File: config.mk
export PLATFORM = asap7
export DESIGN_NAME = lite16_lsu_flat
export DESIGN_NICKNAME = d
export VERILOG_FILES = /design/src/rtl/lite16_lsu_pkg.sv /design/src/rtl/lite16_lsu_if.sv /design/src/rtl/lite16_lsu_byte_lane.sv /design/src/rtl/lite16_lsu.sv /design/src/flat_wrapper.sv
export SDC_FILE = /design/constraint.sdc
export NUM_CORES = 1
export LEC_CHECK = 0
export ABC_AREA = 1
export BUFFER_PORTS_ARGS = -buffer_cell BUFx3_ASAP7_75t_R
export CORE_MARGIN = 1
export CORE_UTILIZATION = 40
export CORNER = BC
export CTS_CLUSTER_DIAMETER = 40
export DETAILED_ROUTE_END_ITERATION = 16
export PLACE_DENSITY = 0.67
export RECOVER_POWER = 50
export SETUP_SLACK_MARGIN = 10.0
export SLEW_MARGIN = 25
export SYNTH_ARGS = -nofsm -noshare
export SYNTH_HDL_FRONTEND = slang
export SYNTH_HIERARCHICAL = 1
export SYNTH_MINIMUM_KEEP_SIZE = 0
export SYNTH_SLANG_ARGS = --single-unit
File: constraint.sdc
# times in ps, capacitances in fF
create_clock -name clk -period 265 [get_ports clk]
set_input_delay 13.25 -clock clk [delete_from_list [all_inputs] [get_ports clk]]
set_output_delay 13.25 -clock clk [all_outputs]
set_load 1 [all_outputs]
File: src/rtl/lite16_lsu_pkg.sv
// Shared constants and types for the LITE-16 load/store unit.
package lite16_mem_pkg;

  localparam int unsigned ADDR_W = 16;
  localparam int unsigned DATA_W = 16;

  typedef enum logic [2:0] {
    IDLE,
    LOAD,
    WAIT,
    STORE,
    RESP
  } lsu_state_t;

  // Byte lane within a 16-bit word.
  typedef enum logic {
    LANE_LO = 1'b0,
    LANE_HI = 1'b1
  } lane_sel_t;

endpackage

File: src/rtl/lite16_lsu_if.sv
// Request/response handshake bundle between the execute stage and the LSU.
interface lite16_lsu_if;
  import lite16_mem_pkg::*;

  logic              req_valid;
  logic              req_ready;
  logic              req_we;
  logic [ADDR_W-1:0] req_addr;
  logic [DATA_W-1:0] req_wdata;
  logic              req_byte;
  logic              req_hi;
  logic              resp_valid;
  logic              resp_ready;
  logic [DATA_W-1:0] resp_rdata;

  // Requester side (execute stage).
  modport master (
    output req_valid, req_we, req_addr, req_wdata, req_byte, req_hi, resp_ready,
    input  req_ready, resp_valid, resp_rdata
  );

  // LSU side.
  modport slave (
    input  req_valid, req_we, req_addr, req_wdata, req_byte, req_hi, resp_ready,
    output req_ready, resp_valid, resp_rdata
  );

endinterface

File: src/rtl/lite16_lsu_byte_lane.sv
// Combinational byte extract (zero-extended) and byte merge for sub-word access.
module lite16_lsu_byte_lane
  import lite16_mem_pkg::*;
(
  input  logic [DATA_W-1:0] rdata,
  input  logic [7:0]        wbyte,
  input  lane_sel_t         lane,
  output logic [DATA_W-1:0] extract,
  output logic [DATA_W-1:0] merged
);

  // Select the addressed lane for loads and replace it for stores.
  always_comb begin
    extract = '0;
    merged  = rdata;
    if (lane == LANE_HI) begin
      extract = {8'h00, rdata[15:8]};
      merged  = {wbyte, rdata[7:0]};
    end else begin
      extract = {8'h00, rdata[7:0]};
      merged  = {rdata[15:8], wbyte};
    end
  end

endmodule

File: src/rtl/lite16_lsu.sv
// LITE-16 load/store unit: one request at a time, drives the word RAM and
// returns load data or a store completion over a valid/ready response.
// Optional byte access (byte load extract, byte store read-modify-write)
// is enabled by defining LSU_BYTE_ACCESS_EN.
module lite16_lsu
  import lite16_mem_pkg::*;
#(
  parameter int unsigned RD_LATENCY = 1
) (
  input  logic              clk,
  input  logic              rst_n,
  lite16_lsu_if.slave       bus,
  output logic [ADDR_W-1:0] mem_addr,
  output logic [DATA_W-1:0] mem_wdata,
  output logic              mem_store,
  output logic              mem_load,
  input  logic [DATA_W-1:0] mem_rdata
);

  lsu_state_t state;
  logic [1:0] cnt;

`ifdef LSU_BYTE_ACCESS_EN
  logic              lat_we;
  logic              lat_byte;
  lane_sel_t         lat_lane;
  logic [7:0]        lat_wbyte;
  logic [DATA_W-1:0] lane_extract;
  logic [DATA_W-1:0] lane_merged;

  lite16_lsu_byte_lane u_byte_lane (
    .rdata   (mem_rdata),
    .wbyte   (lat_wbyte),
    .lane    (lat_lane),
    .extract (lane_extract),
    .merged  (lane_merged)
  );
`else
  logic unused_byte_pins;
  assign unused_byte_pins = bus.req_byte ^ bus.req_hi;
`endif

  // Main controller; every mem_* and resp_* output is a register set on the
  // transition into the state that owns it, so nothing from req_* leaks
  // combinationally onto the RAM pins. mem_addr doubles as the latched address.
  always_ff @(posedge clk or negedge rst_n) begin
    if (!rst_n) begin
      state          <= IDLE;
      cnt            <= '0;
      bus.req_ready  <= 1'b0;
      bus.resp_valid <= 1'b0;
      bus.resp_rdata <= '0;
      mem_addr       <= '0;
      mem_wdata      <= '0;
      mem_store      <= 1'b0;
      mem_load       <= 1'b0;
`ifdef LSU_BYTE_ACCESS_EN
      lat_we         <= 1'b0;
      lat_byte       <= 1'b0;
      lat_lane       <= LANE_LO;
      lat_wbyte      <= '0;
`endif
    end else begin
      case (state)
        IDLE: begin
          // req_ready rises on the first edge after reset release.
          bus.req_ready <= 1'b1;
          if (bus.req_valid && bus.req_ready) begin
            bus.req_ready <= 1'b0;
            mem_addr      <= bus.req_addr;
            mem_wdata     <= bus.req_wdata;
`ifdef LSU_BYTE_ACCESS_EN
            lat_we    <= bus.req_we;
            lat_byte  <= bus.req_byte;
            lat_lane  <= bus.req_hi ? LANE_HI : LANE_LO;
            lat_wbyte <= bus.req_wdata[7:0];
            if (bus.req_we && !bus.req_byte) begin
              mem_store <= 1'b1;
              state     <= STORE;
            end else begin
              mem_load <= 1'b1;
              state    <= LOAD;
            end
`else
            if (bus.req_we) begin
              mem_store <= 1'b1;
              state     <= STORE;
            end else begin
              mem_load <= 1'b1;
              state    <= LOAD;
            end
`endif
          end
        end

        LOAD: begin
          mem_load <= 1'b0;
          cnt      <= 2'(RD_LATENCY - 1);
          state    <= WAIT;
        end

        WAIT: begin
          if (cnt != '0) begin
            cnt <= cnt - 2'd1;
          end else begin
`ifdef LSU_BYTE_ACCESS_EN
            if (lat_byte && lat_we) begin
              mem_wdata <= lane_merged;
              mem_store <= 1'b1;
              state     <= STORE;
            end else begin
              bus.resp_rdata <= lat_byte ? lane_extract : mem_rdata;
              bus.resp_valid <= 1'b1;
              state          <= RESP;
            end
`else
            bus.resp_rdata <= mem_rdata;
            bus.resp_valid <= 1'b1;
            state          <= RESP;
`endif
          end
        end

        STORE: begin
          mem_store      <= 1'b0;
          bus.resp_rdata <= '0;
          bus.resp_valid <= 1'b1;
          state          <= RESP;
        end

        RESP: begin
          if (bus.resp_ready) begin
            bus.resp_valid <= 1'b0;
            bus.req_ready  <= 1'b1;
            state          <= IDLE;
          end
        end

        default: begin
          state <= IDLE;
        end
      endcase
    end
  end

endmodule

File: src/flat_wrapper.sv
// flat-port wrapper written by rule: the top's interface ports become plain ports
module lite16_lsu_flat import lite16_mem_pkg::*;
#(
  parameter int unsigned RD_LATENCY = 1
)
  (clk, rst_n, mem_addr, mem_wdata, mem_store, mem_load, mem_rdata, bus_req_valid, bus_req_we, bus_req_addr, bus_req_wdata, bus_req_byte, bus_req_hi, bus_resp_ready, bus_req_ready, bus_resp_valid, bus_resp_rdata);
  lite16_lsu_if bus_i ();
  input  logic clk;
  input  logic rst_n;
  output logic [ADDR_W-1:0] mem_addr;
  output logic [DATA_W-1:0] mem_wdata;
  output logic mem_store;
  output logic mem_load;
  input  logic [DATA_W-1:0] mem_rdata;
  input wire logic [$bits(bus_i.req_valid)-1:0] bus_req_valid;
  input wire logic [$bits(bus_i.req_we)-1:0] bus_req_we;
  input wire logic [$bits(bus_i.req_addr)-1:0] bus_req_addr;
  input wire logic [$bits(bus_i.req_wdata)-1:0] bus_req_wdata;
  input wire logic [$bits(bus_i.req_byte)-1:0] bus_req_byte;
  input wire logic [$bits(bus_i.req_hi)-1:0] bus_req_hi;
  input wire logic [$bits(bus_i.resp_ready)-1:0] bus_resp_ready;
  output wire logic [$bits(bus_i.req_ready)-1:0] bus_req_ready;
  output wire logic [$bits(bus_i.resp_valid)-1:0] bus_resp_valid;
  output wire logic [$bits(bus_i.resp_rdata)-1:0] bus_resp_rdata;
  assign bus_i.req_valid = bus_req_valid;
  assign bus_i.req_we = bus_req_we;
  assign bus_i.req_addr = bus_req_addr;
  assign bus_i.req_wdata = bus_req_wdata;
  assign bus_i.req_byte = bus_req_byte;
  assign bus_i.req_hi = bus_req_hi;
  assign bus_i.resp_ready = bus_resp_ready;
  assign bus_req_ready = bus_i.req_ready;
  assign bus_resp_valid = bus_i.resp_valid;
  assign bus_resp_rdata = bus_i.resp_rdata;
  lite16_lsu #(.RD_LATENCY(RD_LATENCY)) u_core (.clk(clk), .rst_n(rst_n), .bus(bus_i), .mem_addr(mem_addr), .mem_wdata(mem_wdata), .mem_store(mem_store), .mem_load(mem_load), .mem_rdata(mem_rdata));
endmodule
==> results of run 1 <==
==> sequential cells by signal (all words and copies together) (netlist names) <==
| register | cells |
|---|---|
| u_core/bus.req_ready | 1 |
| u_core/bus.resp_rdata | 16 |
| u_core/bus.resp_valid | 1 |
| u_core/cnt | 2 |
| u_core/mem_addr | 16 |
| u_core/mem_load | 1 |
| u_core/mem_store | 1 |
| u_core/mem_wdata | 16 |
| u_core/state | 3 |
==> power by group <==
part           total [uW]  internal (uW)  switching, uW
clock network         224            100            124
logic                 807            443            363
registers             666            541            125
total                1700           1080            612
==> kinds of logic (layout without fill, tap and decap cells) <==
logic type	count (synthesis)	after routing	synth area share [%]
other	1	57	0.109
AO/OA/AOI/OAI	57	57	15.5
AND/OR/NAND/NOR	73	73	18.0
buffers and inverters	90	303	12.3
flip-flops	57	57	54.1
==> worst reg2reg max path, stage delays in order, from the launching register on <==
cell,delay (ps)
DFFASRHQNx1,70
INVx4,29
NOR2x2,19
NAND2x2,35
BUFx6f,34
OA21x2,24
==> cell usage after synthesis, types with 3 or more instances <==
master and count:
AOI21x1 3, BUFx2 5, BUFx6f 6, DFFASRHQNx1 57, INVx1 73, INVx2 3, NAND2x1 39, NAND2x2 4
NOR2x1 5, NOR2x2 3, OA21x2 36, OAI21x1 16, OR4x1 17
==> what timing repair did <==
item | 4_1_cts | 5_1_grt
gates resized for setup | 0 | 0
hold buffers | 101 | 2
hold endpoints to repair | 111 | 2
setup buffers | 0 | 0
==> final cells by class <==
class	count	area (sq um)
Sequential cell	57	21.6
Tie cell	57	2.49
Tap cell	72	2.10
Clock buffer	12	1.14
Timing Repair Buffer	210	16.7
Multi-Input combinational cell	130	13.4
Clock inverter	4	0.306
Inverter	77	3.44
Fill cell	549	35.4
==> layer usage <==
metal	vias up	GRT usage, %
M2	1689	15.3
M1	1313	-
M6	0	0
M3	175	14.9
M5	0	4.60
M4	84	1.85
M7	-	0
==> per-stage QoR <==
step                      utilization (%)  hold WS, ps  total power [uW]
after floorplan                         -        -3.65              1220
after global placement               54.5         28.7              1470
after detailed placement             54.5         28.8              1480
after CTS                            63.6        0.657              1740
after global routing                 63.3        0.455              1770
final                                63.3         3.08              1700
==> final timing paths <==
kind	to	slack [ps]	cells after the start
max in group asynchronous	u_core/mem_addr[10]$_DFFE_PN0P_	212	2
setup reg to reg	u_core/mem_addr[4]$_DFFE_PN0P_	40	5
setup / recovery	u_core/mem_addr[4]$_DFFE_PN0P_	40	5
min in group asynchronous	u_core/bus.resp_rdata[1]$_DFFE_PN0P_	14	2
hold / removal	u_core/mem_addr[14]$_DFFE_PN0P_	3	4
hold reg to reg	u_core/bus.resp_rdata[7]$_DFFE_PN0P_	38	1
==> key figures, run 1 <==
Synth
  • Distinct cells, synth: 22
  • Seq/Total Area, Yosys: 54.1%
  • Flops & latches, synth: 57
  • Post-Syn Area: 40.0 sq um
  • Top cells by area, synth: DFFASRHQNx1 (54%), OA21x2 (9.2%), NAND2x1 (8.5%)
  • Cells after Synth: 278
  • Syn Area/Cell: 0.144 sq um
  • Ys flop type: DFFASRHQNx1
  • Ys async rst share: 100%
  • Leading area contributor after synthesis: DFFASRHQNx1
  • Top cell type's share of synthesized area: 54.1%
  • Yosys warning count: 33

Route
  • M4 WL: 48 um
  • Vias: 3261
  • Routed Wire Length: 840 um
  • M2 wire length: 307 um
  • WL/cell: 1.36 um
  • Routed Antenna Nets: 0
  • Top layer in use: M5
  • DRT iter0 DRCs: 50
  • 1st-pass router iterations: 4
  • DR DRC count: 0
  • Routed wl M3: 414 um
  • Vias per inst: 5.27

Place
  • # port buffers: 104
  • Placed instance area: 52.6 sq um
  • Placed insts: 500
  • Post-Place Worst Slack: 49.3 ps
  • Final RePlAce weighted congestion: 0.526
  • HPWL after detailed placement: 589 um

Die
  • DIE AREA: 144 sq um
  • Core footprint: 96.6 sq um
  • Row cnt: 36
  • Initial Util: 41.4%
  • Die X: 12.0 um
  • IO Pins: 107
  • Chip height: 12.0 um

Setup path
  • Worst Setup SP: u_core/state[0]$_DFFE_PN0P_
  • Family with the most delay on the worst path: flip-flops
  • Buf/Inv on CP: 2
  • Largest stage delay, worst path: 70 ps
  • Crit Path Category: flop to flop
  • CP Launch Type: flop
  • Crit path cell chain: INVx4 > NOR2x2 > NAND2x2 > BUFx6f > OA21x2
  • CP arrival: 255 ps
  • Worst-path maximum fanout: 19
  • CP Data Required Time: 295 ps
  • Reg-to-reg startpoint: u_core/state[0]$_DFFE_PN0P_
  • Slowest-stage cell, CP: DFFASRHQNx1
  • Critical path capture point type: flop

Timing
  • Fmax: 4450 MHz
  • Hold Fails Final Rpt: 0
  • Final setup TNS: 0 ps
  • Final period util: 84.8%
  • Final Slew Violations: 0
  • Final setup vio count: 0
  • Relative slew slack: 41.1%
  • Measured slew at the worst slew-check pin: 188 ps
  • Unrepaired setup endpoints after global routing: false
  • Fin worst setup slack: 40.4 ps
  • Tmin final: 225 ps
  • Clk_skew: 3.03 ps

Hold path
  • Hold crit path type: input pin to flop
  • Hold_sp: bus_req_addr[14]

Clocking
  • Number of buffers created by CTS: 9
  • # clock sinks: 57
  • Root Driver: BUFx2
  • Latest clock arrival within the worst-skew pair: 43 ps
  • Max H-tree Level: 3
  • Bufs on Longest Clock Path: 2
  • Worst-path clk slew: 24 ps
  • CTS tree: done

Power
  • Maximum vdd drop: 8020 uV
  • Leak: 0.0303 uW
  • PwrDens: 27700 mW/mm^2

Outcome
  • Outcome: completed

Layout
  • Final instance area: 61.2 sq um
  • Final #Nets: 597
  • Commonest non-fill, non-tap cell in the layout: BUFx2
  • Layout area overhead: 53.0%
  • Ant diodes: 0
  • Most frequent cells in the layout: BUFx2 (139), BUFx3 (78), INVx1 (74)
  • Fraction of layout cells with a size suffix above 1: 50.3%
  • Layout Cells excl Fill: 619

GRT
  • Grt ovf: 0
  • Largest net degree at the start of global routing: 58
  • Vias in the first global route: 3406
  • Global Route Usage Sum: 7.44%
  • First-pass GRT wire length: 1.43 mm

Job
  • Max Cap Viol: 0
Note: power is estimated with default switching activity, not from simulation.
==> inputs of run 2 (changes only) <==
clock period = 210 ps   (was 265 ps; I/O delays follow)
==> run 2 against run 1 <==
  * Total power is 32% higher
  * Sequential share of layout area is 1.1 points lower
  * Sequential cell count stayed put
  * Clock power is 59% higher
  * Wire length is 4.3% higher
  * Sequential power is 24% higher
==> key figures, run 2 (synthesis gave the netlist of run 1 again) <==
Outcome
  • Outcome: completed

Route
  • Vias per inst: 5.35
  • DR DRC count: 0
  • Routed Antenna Nets: 0
  • M2 wire length: 299 um
  • Routed Wire Length: 876 um
  • WL/cell: 1.37 um
  • M4 WL: 55 um
  • DRT iter0 DRCs: 67
  • Routed wl M3: 448 um
  • Vias: 3421
  • 1st-pass router iterations: 3

Setup path
  • Critical path capture point type: flop
  • R2r endpoint: u_core/mem_wdata[4]$_DFFE_PN0P_
  • Crit Path Category: flop to flop
  • CP Launch Type: flop
  • CP Data Required Time: 240 ps
  • Reg2Reg Depth: 5
  • Reg-to-reg startpoint: u_core/state[1]$_DFFE_PN0P_
  • Worst-path maximum fanout: 47
  • CP arrival: 229 ps
  • Reg2Reg Setup Slack: 10 ps

Place
  • # port buffers: 104
  • Final RePlAce weighted congestion: 0.524
  • HPWL after detailed placement: 576 um
  • Placed insts: 502
  • Placed instance area: 52.7 sq um

Power
  • Maximum vdd drop: 10200 uV
  • Final Power: 2240 uW
  • PwrDens: 35500 mW/mm^2
  • Leak: 0.0317 uW

Job
  • Max Cap Viol: 0

Layout
  • Ant diodes: 0
  • Layout area overhead: 57.8%
  • Final instance area: 63.1 sq um
  • Final #Nets: 617
  • Most frequent cells in the layout: BUFx2 (155), BUFx3 (83), INVx1 (74)
  • Layout Cells excl Fill: 639
  • Commonest non-fill, non-tap cell in the layout: BUFx2
  • Fraction of layout cells with a size suffix above 1: 52.0%
  • Largest regs: u_core/bus.resp_rdata x16, u_core/mem_addr x16, u_core/mem_wdata x16

Timing
  • Final setup TNS: 0 ps
  • Relative slew slack: 48.0%
  • Clk_skew: 4.08 ps
  • Unrepaired setup endpoints after global routing: false
  • Final Slew Violations: 0
  • Measured slew at the worst slew-check pin: 167 ps
  • Worst hold slack: 2.41 ps
  • Hold Fails Final Rpt: 0
  • Final period util: 95.1%
  • Fmax: 5010 MHz
  • Tmin final: 200 ps
  • Final setup vio count: 0

Hold path
  • Hold crit path type: input pin to flop
  • Hold path depth: 4
  • Hold_sp: bus_req_addr[7]
  • Worst hold path endpoint: u_core/mem_addr[7]$_DFFE_PN0P_

Clocking
  • Max H-tree Level: 3
  • Root Driver: BUFx2
  • CTS tree: done
  • Latest clock arrival within the worst-skew pair: 44 ps
  • Bufs on Longest Clock Path: 2
  • Number of buffers created by CTS: 9
  • # clock sinks: 57
  • Worst-path clk slew: 22 ps

GRT
  • First-pass GRT wire length: 1.44 mm
  • Global Route Usage Sum: 7.59%
  • Largest net degree at the start of global routing: 51
  • Grt ovf: 0
  • Vias in the first global route: 3394

Die
  • Initial Util: 41.4%
  • DIE AREA: 144 sq um
  • Die X: 12.0 um
  • Core footprint: 96.6 sq um
  • Row cnt: 36
  • Chip height: 12.0 um
  • IO Pins: 107
[run 2: cell types whose count changed in the layout (fill, tap and decap cells not counted)]
| cell | delta |
|---|---|
| BUFx2 | +16 |
| BUFx6f | -1 |
| INVx3 | -3 |
| INVx4 | -1 |
| BUFx8 | +3 |
| BUFx12 | +1 |
| BUFx3 | +5 |
[run 2: worst max-delay path: stages, from the launching register on]
cell and delay, ps:
DFFASRHQNx1 60, NAND2x2 23, NOR2x2 13, NAND2x2 11, BUFx6f 20, OA21x2 28
[run 2: layout make-up]
| type | count | area [sq um] |
|---|---|---|
| Multi-Input combinational cell | 130 | 13.4 |
| Fill cell | 517 | 33.5 |
| Sequential cell | 57 | 21.6 |
| Tie cell | 57 | 2.49 |
| Timing Repair Buffer | 230 | 18.1 |
| Inverter | 77 | 3.44 |
| Tap cell | 72 | 2.10 |
| Clock buffer | 16 | 1.90 |
[run 2: metal layers]
layer / share of wire (%) / vias to the layer above / GRT usage [%]
M5: 8.2 / 0 / 4.83
M1: - / 1353 / -
M2: 34 / 1802 / 15.1
M4: 6.3 / 81 / 1.95
M3: 51 / 185 / 15.4
M6: 0 / 0 / 0
M7: 0 / - / 0
[run 2: how the worst max path moves through the flow]
stage | start | cells after the start | endpoint | slack, ps
CTS | u_core/state[2]$_DFFE_PN0P_ | 6 | u_core/mem_addr[14]$_DFFE_PN0P_ | 13
global route | u_core/state[1]$_DFFE_PN0P_ | 5 | u_core/mem_wdata[4]$_DFFE_PN0P_ | 12
detailed placement | u_core/state[2]$_DFFE_PN0P_ | 4 | u_core/bus.resp_rdata[0]$_DFFE_PN0P_ | 23
floorplan | u_core/state[1]$_DFFE_PN0P_ | 6 | u_core/bus.req_ready$_DFFE_PN0P_ | 45
finish | u_core/state[1]$_DFFE_PN0P_ | 5 | u_core/mem_wdata[4]$_DFFE_PN0P_ | 10
global placement | u_core/state[2]$_DFFE_PN0P_ | 4 | u_core/bus.resp_rdata[3]$_DFFE_PN0P_ | 24
[run 2: where the power goes]
group,total [uW],internal (uW),switching (uW)
Combinational,1050,575,478
Clock,357,211,146
Sequential,826,683,143
[run 2: metrics by stage]
step           utilization (%)  setup slack [ps]
6_report                  65.3              10.4
5_1_grt                   65.3              12.5
4_1_cts                   64.3              13.0
3_5_place_dp              54.5              23.3
3_3_place_gp              54.5              24.2
2_1_floorplan                -              45.1
[run 2: what timing repair did]
item	4_1_cts	5_1_grt
endpoints found under the hold margin	111	15
gates resized for setup	0	0
setup endpoints to repair	0	19
hold buffers	104	15
setup buffers	0	2
==> inputs of run 3 (changes only) <==
--- a/config.mk
+++ b/config.mk
@@ -9,9 +9,9 @@
 export BUFFER_PORTS_ARGS = -buffer_cell BUFx3_ASAP7_75t_R
 export CORE_MARGIN = 1
-export CORE_UTILIZATION = 40
+export CORE_UTILIZATION = 46
 export CORNER = BC
 export CTS_CLUSTER_DIAMETER = 40
 export DETAILED_ROUTE_END_ITERATION = 16
-export PLACE_DENSITY = 0.67
+export PLACE_DENSITY = 0.77
 export RECOVER_POWER = 50
 export SETUP_SLACK_MARGIN = 10.0
==> constraint.sdc (replaced) <==
# times in ps, capacitances in fF
create_clock -name clk -period 180 [get_ports clk]
set_input_delay 9 -clock clk [delete_from_list [all_inputs] [get_ports clk]]
set_output_delay 9 -clock clk [all_outputs]
set_load 10 [all_outputs]
==> run 3 against run 2 <==
  * Critical path depth up 1
  * Cell count up 2.5%
  * First-iteration DRC count decreased by 6.0%
  * Clock power increased by 15%
  * Sequential power grew 18%
  * Combinational power grew 90%
  * Clock-buffer cell count did not move
  * Core utilization increased by 11 points
  * Sequential cell count is the same
  * Global-route usage rose by 1.7 points
  * Register-to-register slack about the same
  * Critical endpoint is now u_core/mem_wdata[13]$_DFFE_PN0P_
==> key figures, run 3 (synthesis gave the netlist of run 1 again) <==
Route
  • DR DRC count: 0
  • 1st-pass router iterations: 4
  • Routed Antenna Nets: 0
  • Vias per inst: 5.51
  • Vias: 3611
  • DRT iter0 DRCs: 63
  • WL/cell: 1.47 um
  • Routed Wire Length: 962 um

Hold path
  • Hold crit path type: input pin to flop
  • Hold_sp: bus_req_addr[15]
  • Hold path depth: 4
  • Worst hold path endpoint: u_core/mem_addr[15]$_DFFE_PN0P_

Clocking
  • Latest clock arrival within the worst-skew pair: 44 ps
  • CTS tree: done
  • # clock sinks: 57
  • Number of buffers created by CTS: 9
  • Max H-tree Level: 3
  • Bufs on Longest Clock Path: 2
  • Worst-path clk slew: 21 ps
  • Root Driver: BUFx2

Die
  • Initial Util: 46.9%
  • Core footprint: 85.3 sq um
  • DIE AREA: 128 sq um
  • Row cnt: 34
  • Chip height: 11.3 um
  • IO Pins: 107
  • Die X: 11.3 um

Timing
  • Fmax: 5890 MHz
  • Worst hold slack: 2.04 ps
  • Final period util: 94.3%
  • Clk_skew: 3.49 ps
  • Unrepaired setup endpoints after global routing: true
  • Final setup TNS: 0 ps
  • Hold Fails Final Rpt: 0
  • Final setup vio count: 0
  • Final Slew Violations: 0
  • Relative slew slack: 59.1%
  • Tmin final: 170 ps
  • Measured slew at the worst slew-check pin: 131 ps

Layout
  • Most frequent cells in the layout: BUFx2 (162), BUFx3 (94), INVx1 (73)
  • Fraction of layout cells with a size suffix above 1: 53.8%
  • Ant diodes: 0
  • Final #Nets: 637
  • Largest regs: u_core/bus.resp_rdata x16, u_core/mem_addr x16, u_core/mem_wdata x16
  • Commonest non-fill, non-tap cell in the layout: BUFx2
  • Layout area overhead: 62.1%
  • Fillcell total: 427

GRT
  • Grt ovf: 0
  • First-pass GRT wire length: 1.53 mm
  • Largest net degree at the start of global routing: 37
  • Vias in the first global route: 3475
  • Global Route Usage Sum: 9.30%

Power
  • Leak: 0.0334 uW
  • PwrDens: 52200 mW/mm^2
  • Maximum vdd drop: 15500 uV

Setup path
  • Family with the most delay on the worst path: flip-flops
  • Reg2Reg Setup Slack: 10 ps
  • Slowest-stage cell, CP: DFFASRHQNx1
  • CP Data Required Time: 210 ps
  • Reg2Reg Depth: 6
  • Largest stage delay, worst path: 56 ps
  • Reg-to-reg startpoint: u_core/state[1]$_DFFE_PN0P_
  • Crit path cell chain: NAND2x2 > NOR2x2 > NAND2x2 > BUFx10 > NAND2x1 > OA21x2
  • Critical path capture point type: flop
  • Worst-path maximum fanout: 30
  • CP arrival: 200 ps
  • R2r endpoint: u_core/mem_wdata[13]$_DFFE_PN0P_
  • Buf/Inv on CP: 1
  • Crit Path Category: flop to flop
  • CP Launch Type: flop
  • Critical Path Most Common Cell: NAND2x2

Place
  • HPWL after detailed placement: 590 um
  • # port buffers: 104
  • Final RePlAce weighted congestion: 0.530

Outcome
  • Outcome: completed

Job
  • Max Cap Viol: 0
[run 3: worst max-delay path by stage]
stage | start | to | slack, ps | cells past startpoint
5_1_grt | u_core/state[1]$_DFFE_PN0P_ | u_core/mem_addr[12]$_DFFE_PN0P_ | 7 | 6
2_1_floorplan | u_core/bus.req_ready$_DFFE_PN0P_ | u_core/mem_addr[0]$_DFFE_PN0P_ | 14 | 7
6_report | u_core/state[1]$_DFFE_PN0P_ | u_core/mem_wdata[13]$_DFFE_PN0P_ | 10 | 6
3_5_place_dp | u_core/state[1]$_DFFE_PN0P_ | u_core/mem_wdata[10]$_DFFE_PN0P_ | 6 | 5
4_1_cts | u_core/state[1]$_DFFE_PN0P_ | u_core/mem_addr[2]$_DFFE_PN0P_ | 11 | 5
3_3_place_gp | u_core/state[1]$_DFFE_PN0P_ | u_core/mem_wdata[5]$_DFFE_PN0P_ | 8 | 5
[run 3: final cells by class]
class	count	area [sq um]	share of cell area [%]
Clock buffer	16	1.85	2.86
Inverter	77	3.46	5.33
Multi-Input combinational cell	130	13.4	20.7
Sequential cell	57	21.6	33.3
Tap cell	68	1.98	3.06
Tie cell	57	2.49	3.85
Timing Repair Buffer	250	20.0	30.9
[run 3: per-stage QoR]
stage	cell area, sq um	power [uW]	util [%]	instances	setup WS [ps]
2_1_floorplan	42.4	2480	-	334	13.7
3_3_place_gp	53.2	2900	62.3	503	7.69
3_5_place_dp	53.2	2910	62.3	503	6.26
4_1_cts	62.9	3380	73.7	626	11.4
5_1_grt	64.8	3470	76.0	655	6.78
6_report	64.8	3380	76.0	655	10.2
[run 3: repair_timing]
item,CTS,global route
endpoints found under the hold margin,111,26
setup buffers,2,3
gates resized for setup,1,1
hold buffers,105,26
setup endpoints to repair,40,48
pin swaps,0,2
[run 3: worst min-delay path: cells and delay by family]
family	cells	cell delay, ps
buf+inv	3	34
compound gates	1	16
[run 3: power breakdown]
group	internal [uW]	switching [uW]
Clock	241	170
Sequential	797	174
Combinational	737	1260
Total	1780	1610
[run 3: routing by layer]
layer	vias up	GRT usage (%)	wire length [um]	share of wire (%)
M5	0	5.43	79	8.2
M1	1393	-	-	-
M3	268	19.2	484	50
M4	82	2.83	96	10
M7	-	0	0	0
M2	1868	18.4	301	31
M6	0	0	0	0
